`config.mk`:
```
export PLATFORM = ihp-sg13g2
export DESIGN_NAME = regfile_mp
export DESIGN_NICKNAME = d
export VERILOG_FILES = /design/src/rtl/regfile_mp.sv
export SDC_FILE = /design/constraint.sdc
export NUM_CORES = 2
export LEC_CHECK = 0
export BUFFER_PORTS_ARGS = -buffer_cell sg13g2_buf_4
export CAP_MARGIN = 20
export CELL_PAD_IN_SITES_DETAIL_PLACEMENT = 1
export CELL_PAD_IN_SITES_GLOBAL_PLACEMENT = 2
export CORE_AREA = 17 17 533 536
export CTS_CLUSTER_DIAMETER = 150
export DETAILED_ROUTE_END_ITERATION = 8
export DIE_AREA = 0 0 550 553
export GPL_TIMING_DRIVEN = 0
export MAX_ROUTING_LAYER = Metal4
export PLACE_DENSITY = 0.88
export SYNTH_ARGS = -nofsm -noshare
export SYNTH_HDL_FRONTEND = slang
export SYNTH_SLANG_ARGS = --single-unit
```
`constraint.sdc`:
```
create_clock -name clk -period 1.15 [get_ports clk]
set_input_delay 0.115 -clock clk [delete_from_list [all_inputs] [get_ports clk]]
set_output_delay 0.115 -clock clk [all_outputs]
set_load 0.02 [all_outputs]
```
`src/rtl/regfile_mp.sv`:
```
// regfile_mp: parametrised multi-port integer register file with a per-register
// busy scoreboard for RAW hazard detection in a dual-issue decode/writeback path.
//
// Optional feature macro: REGFILE_MP_BYPASS_EN
//   defined   -> same-cycle write-to-read forwarding on every read port
//   undefined -> reads return stored state only
//
// Ports:
//   clk          clock, all state updates on rising edge
//   rst_n        synchronous active-low reset (clears data and busy bits)
//   raddr        NUM_READ read addresses, port i at [i*AW +: AW]
//   rdata        NUM_READ combinational read data, port i at [i*XLEN +: XLEN]
//   rbusy        busy flag of the register addressed by each read port
//   we/waddr/wdata  NUM_WRITE synchronous write ports (highest port wins)
//   issue_valid  mark issue_rd pending (busy) at the next edge
//   issue_rd     destination register being issued
//   flush        clear all busy bits
//   any_busy     OR of all stored busy bits
module regfile_mp #(
  parameter  int unsigned XLEN      = 32,
  parameter  int unsigned NREGS     = 32,
  parameter  int unsigned NUM_READ  = 2,
  parameter  int unsigned NUM_WRITE = 1,
  localparam int unsigned AW        = $clog2(NREGS)
) (
  input  logic                      clk,
  input  logic                      rst_n,
  input  logic [NUM_READ*AW-1:0]    raddr,
  output logic [NUM_READ*XLEN-1:0]  rdata,
  output logic [NUM_READ-1:0]       rbusy,
  input  logic [NUM_WRITE-1:0]      we,
  input  logic [NUM_WRITE*AW-1:0]   waddr,
  input  logic [NUM_WRITE*XLEN-1:0] wdata,
  input  logic                      issue_valid,
  input  logic [AW-1:0]             issue_rd,
  input  logic                      flush,
  output logic                      any_busy
);

  logic [XLEN-1:0]  regs_q [NREGS];
  logic [XLEN-1:0]  regs_d [NREGS];
  logic [NREGS-1:0] busy_q;
  logic [NREGS-1:0] busy_d;

  // Data next-state: later write ports overwrite earlier ones, x0 stays zero.
  always_comb begin
    regs_d = regs_q;
    for (int unsigned j = 0; j < NUM_WRITE; j++) begin
      if (we[j] && (waddr[j*AW +: AW] != '0)) begin
        regs_d[waddr[j*AW +: AW]] = wdata[j*XLEN +: XLEN];
      end
    end
    regs_d[0] = '0;
  end

  // Busy next-state: writeback clears, issue sets (new producer wins), flush clears all.
  always_comb begin
    busy_d = busy_q;
    for (int unsigned j = 0; j < NUM_WRITE; j++) begin
      if (we[j] && (waddr[j*AW +: AW] != '0)) begin
        busy_d[waddr[j*AW +: AW]] = 1'b0;
      end
    end
    if (issue_valid && (issue_rd != '0)) begin
      busy_d[issue_rd] = 1'b1;
    end
    if (flush) begin
      busy_d = '0;
    end
    busy_d[0] = 1'b0;
  end

  // State registers; reset discards any write, issue or flush of the same cycle.
  always_ff @(posedge clk) begin
    if (!rst_n) begin
      for (int unsigned r = 0; r < NREGS; r++) begin
        regs_q[r] <= '0;
      end
      busy_q <= '0;
    end else begin
      regs_q <= regs_d;
      busy_q <= busy_d;
    end
  end

  // Combinational read ports.
  always_comb begin
    rdata = '0;
    rbusy = '0;
    for (int unsigned i = 0; i < NUM_READ; i++) begin
      rdata[i*XLEN +: XLEN] = regs_q[raddr[i*AW +: AW]];
      rbusy[i]              = busy_q[raddr[i*AW +: AW]];
      if (raddr[i*AW +: AW] == '0) begin
        rdata[i*XLEN +: XLEN] = '0;
        rbusy[i]              = 1'b0;
      end
`ifdef REGFILE_MP_BYPASS_EN
      // Forward same-cycle write data; ascending loop lets the highest port win.
      for (int unsigned j = 0; j < NUM_WRITE; j++) begin
        if (we[j] && (waddr[j*AW +: AW] == raddr[i*AW +: AW]) &&
            (raddr[i*AW +: AW] != '0)) begin
          rdata[i*XLEN +: XLEN] = wdata[j*XLEN +: XLEN];
          rbusy[i]              = issue_valid && (issue_rd == raddr[i*AW +: AW]);
        end
      end
`endif
    end
  end

  assign any_busy = |busy_q;

endmodule

```
; Word-level counts from Yosys, hierarchy flattened
; Cells that the tools add are included.
[word_totals]
register_bits = 1056
latch_bits = 0
ramBits = 0
rom_bits = 0
output_inout_bits = 67
n_memories = 0
[op_classes]
n_addsub = 0
mul = 0
div = 0
order_cmp = 10
n_eq_ne = 0
shifts = 0
mux = 23
bitwise = 7
reduce_logical = 11
[op_table]
columns = cell, count
row1 = $bwmux 1024, 1
row2 = $bmux 32 s5, 2
row3 = $mux 32, 9
row4 = $demux 32 s5, 1
row5 = $and 32x32->32, 1
row6 = $not 32->32, 1
row7 = $or 32x32->32, 1
row8 = $reduce_or 32->1, 1
row9 = $lt 5x6->1 const B, 4
row10 = $ge 6x6->1 const B, 3
row11 = $not 5->6, 3
row12 = $bmux 1 s5, 2
row13 = $demux 1 s5, 2
row14 = $ge 5x1->1 const B, 2
row15 = $logic_not 5->1, 2
row16 = $reduce_bool 5->1, 2
row17 = $lt 6x1->1 const B, 1
row18 = $mux 1, 6
row19 = $logic_and 1x1->1, 5
row20 = $reduce_or 2->1, 1
row21 = $not 1->1, 1

; Longest topological paths before layout
[logic_depth]
word_depth = 9
depth_mapped = 9

; Worst setup path after synthesis
; No wires, ideal clock.
[synth_timing]
path_type = input port to output port
startpoint = input raddr[5]
endpoint = output rdata[36]
arrival_time_ns = 1.026
required_ns = 1.035
slack_ns = 0.009
stages = 7
n_path_buf = 4
cell_sequence = buf_8 > buf_8 > buf_8 > buf_8 > mux4_1 > mux4_1 > mux2_1
[synth_between]
elab_chain_cells = 5
word_cells_on_any_way = 6
cone_classes = 4 x mux / 1 x bitwise / 1 x reduce/logical
[synth_rtl]
columns = element, line_no
row1 = start: declaration, 28  ; input logic [NUM_READ*AW-1:0] raddr,
row2 = $not 5->6 (not written as such), 91  ; rdata[i*XLEN +: XLEN] = regs_q[raddr[i*AW +: AW]];
row3 = $bmux 32 s5, 91
row4 = $mux 32 (not written as such) (2 in series), 91
row5 = $mux 32 *, 93  ; if (raddr[i*AW +: AW] == '0) begin
row6 = end: declaration, 29  ; output logic [NUM_READ*XLEN-1:0] rdata,
; Mark *: on every way between the ends. The rest lies on a longest branch, timed or not. The select of a mux whose other input is x is not followed.

; Worst setup path after layout
[layout_timing]
startpoint = input raddr[7]
endpoint = output rdata[39]
; Same word-level chain as after synthesis.

==> results.py <==
metrics = {
    "die": {
        "fp.dieW_um": 550,
        "core-area_mm2": 0.265,
        "die_h_um": 553,
        "start_util": 0.430,
        "boundaryPins": 124,
        "n_tap_cell": 0,
        "die-area_mm2": 0.304,
        "row_count": 136,
    },
    "routing": {
        "routedWlPerCell_um": 69.5,
        "num_vias": 55300,
        "metal4_length_mm": 68.9,
        "first_iter_violations": 7438,
        "wirelength_mm": 485,
        "wl_metal3_mm": 211,
        "drt-pass1-iter-count": 5,
        "drc": 0,
        "ant_nets": 0,
        "via_per_inst": 7.93,
        "metal2_length_mm": 205,
    },
    "min_path": {
        "hold_depth": 3,
        "hold_path_class": "in -> reg",
    },
    "placement": {
        "place_hpwl_mm": 385,
        "placed_cell_area_mm2": 0.126,
        "port_buffers": 77,
        "dpl.cell_count": 6580,
        "gp_congestion": 0.782,
    },
    "flow_run": {
        "maxCapViolCount": 0,
    },
    "clocking": {
        "clk_pin_slew_ns": 0.02,
        "cts_buffers": 177,
        "cts.sinks": 1023,
        "cts_tree": "built",
        "clock_latency_ns": 0.43,
        "clock-root-buffer": "buf_16",
        "h-tree-depth": 5,
        "cts_max_path_buffers": 4,
    },
    "layout": {
        "fill_cells": 15400,
        "final_cell_mix": "mux2_1 (1113), tiehi (1023), and2_1 (1002), dfrbpq_1 (868), buf_1 (541)",
        "final_common_cell": "mux2_1",
        "syn_to_final_growth_pct": 26.7,
        "nets": 7032,
        "finalInstanceArea_mm2": 0.144,
        "final_cells": 6975,
        "drive_above_1_share": 0.195,
    },
    "critical_path": {
        "cp.arrival_ns": 2.00,
        "startpoint_type": "input port",
        "path_max_fanout": 8,
        "end_kind": "primary output",
        "cp.required_ns": 1.03,
        "crit_type": "in -> out",
        "rr_worst_depth": 3,
    },
    "timing": {
        "finalMaxSlewViolations": 0,
        "setup_violations": 239,
        "drv_fanout": 1,
        "min_period_over_period": 1.83,
        "fin_ws_ns": -0.960,
        "hold_slack_ns": 0.106,
        "period_minus_slack_ns": 2.11,
        "slew_headroom": 0.751,
        "finClkSkew_ns": 0,
        "clock.fmax_mhz": 474,
        "hold_viol": 0,
        "tightest_slew_ns": 0.625,
        "rsz0062_at_grt": "true",
    },
    "power": {
        "clkPwrFrac": 0.371,
        "internal_power_uw": 75700,
        "p_sw_uw": 18400,
        "power_uw": 94100,
        "seq_power_share": 0.518,
        "ir_drop_v": 0.0126,
        "leakage_uw": 8.19,
        "p_comb_frac": 0.111,
        "p_per_area_mw_per_mm2": 651,
        "p_sw_frac": 0.196,
    },
    "synth": {
        "synth_area_mm2": 0.114,
        "ys.flop_type": "dfrbpq_1",
        "syn_inst": 4990,
        "ys_seq_area_frac": 0.440,
        "yosysWarnings": 1,
        "syn_avg_cell_area_um2": 22.9,
        "synth-seq-cells": 1023,
        "ys_types": 36,
    },
    "global_route": {
        "grt_max_degree": 17,
        "overflow": 0,
        "metal2_usage": 0.448,
        "first_global_vias": 51500,
        "grt_usage": 0.275,
        "grt_pass1_wl_mm": 617,
        "grt_busiest_layer": "Metal2",
        "grt_use_metal4": 0.0538,
        "use_metal3": 0.313,
        "antenna_found_initial": 8,
    },
    "outcome": {
        "outcome": "finished with violations",
        "violations": "fanout limit, setup timing",
    },
}
[cells by family (layout without fill, tap and decap cells)]
group,after synthesis,after routing,synth area share
simple gates,1325,1325,0.104
compound gates,385,385,0.0394
mux,1630,1630,0.338
buf+inv,626,1588,0.0794
flops,1023,1023,0.440
other cells,1,1024,0.0000637
[worst max-delay path, stage by stage]
cell and delay, ns:
buf_16 0.07, buf_4 0.10, buf_4 0.17, buf_2 0.23, buf_8 0.19, mux4_1 0.19
a21oi_1 0.09, a221oi_1 0.55, buf_4 0.27
[Yosys cell counts, drive strengths merged, types with 13 or more instances]
cell / n / area [um^2]
and2: 1002 / 9090
nor3: 15 / 180
dfrbpq: 1023 / 50100
a21oi: 55 / 499
mux4: 443 / 16900
nand2: 81 / 591
nor2b: 22 / 210
buf: 610 / 8940
nand2b: 70 / 646
mux2: 1187 / 21600
a221oi: 122 / 1770
inv: 13 / 72.6
a21o: 25 / 318
a22oi: 136 / 1480
or2: 32 / 294
o21ai: 47 / 426
nor2: 86 / 671
[what timing repair did]
action	in CTS	in global routing
gates cloned	0	0
hold endpoints to repair	41	0
hold buffers	16	0
resized for setup	1041	208
endpoints found under the setup margin	665	426
pin swaps	138	94
setup buffers	161	56
[final cells by class]
class	instances	area, um^2	share of cell area
flip-flops and latches	1023	50400	0.349
repair buffers	788	12500	0.0866
tie cells	1023	7420	0.0514
multi-input cells	3340	55300	0.383
plain buffers	609	10700	0.0742
diodes	1	5.44	0.0000377
clock buffers	177	8030	0.0556
clock inverters	1	5.44	0.0000377
inverters	13	72.6	0.000502
[layer usage]
metal | up-vias | part of all wire
Metal4 | 0 | 0.14
Metal2 | 28000 | 0.42
Metal3 | 4879 | 0.44
Metal5 | - | 0
Metal1 | 22400 | -
[power by group through the flow]
stage / clock network (uW) / registers (uW) / logic, uW
floorplan: 0 / 49000 / 4720
global placement: 0 / 49000 / 7510
detailed placement: 0 / 49100 / 8520
CTS: 34200 / 48700 / 9780
global route: 35600 / 48700 / 10600
finish: 34900 / 48700 / 10500
[path summary, 6_finish.rpt]
check | startpoint | endpoint | slack [ns]
hold / removal | wdata[16] | regs_q[880] | 0.11
hold reg to reg | busy_q[14] | busy_q[14] | 0.34
setup / recovery | raddr[7] | rdata[39] | -0.96
setup reg to reg | regs_q[879] | regs_q[879] | 0.26
[sequential cells by signal (all words and copies together) (netlist names)]
register  flops
regs_q      992
busy_q       31
[per-stage QoR]
| step | TNS (ns) | util | setup slack [ns] |
|---|---|---|---|
| after global placement | -204.79 | 0.462 | -0.960 |
| after detailed placement | -684.67 | 0.476 | -2.85 |
| final | -47.74 | 0.545 | -0.960 |
| after floorplan | 0 | - | 0.00915 |
| after global routing | -47.72 | 0.545 | -1.07 |
| after CTS | -43.02 | 0.540 | -0.908 |
No activity file was read; power rests on OpenSTA's default activity.
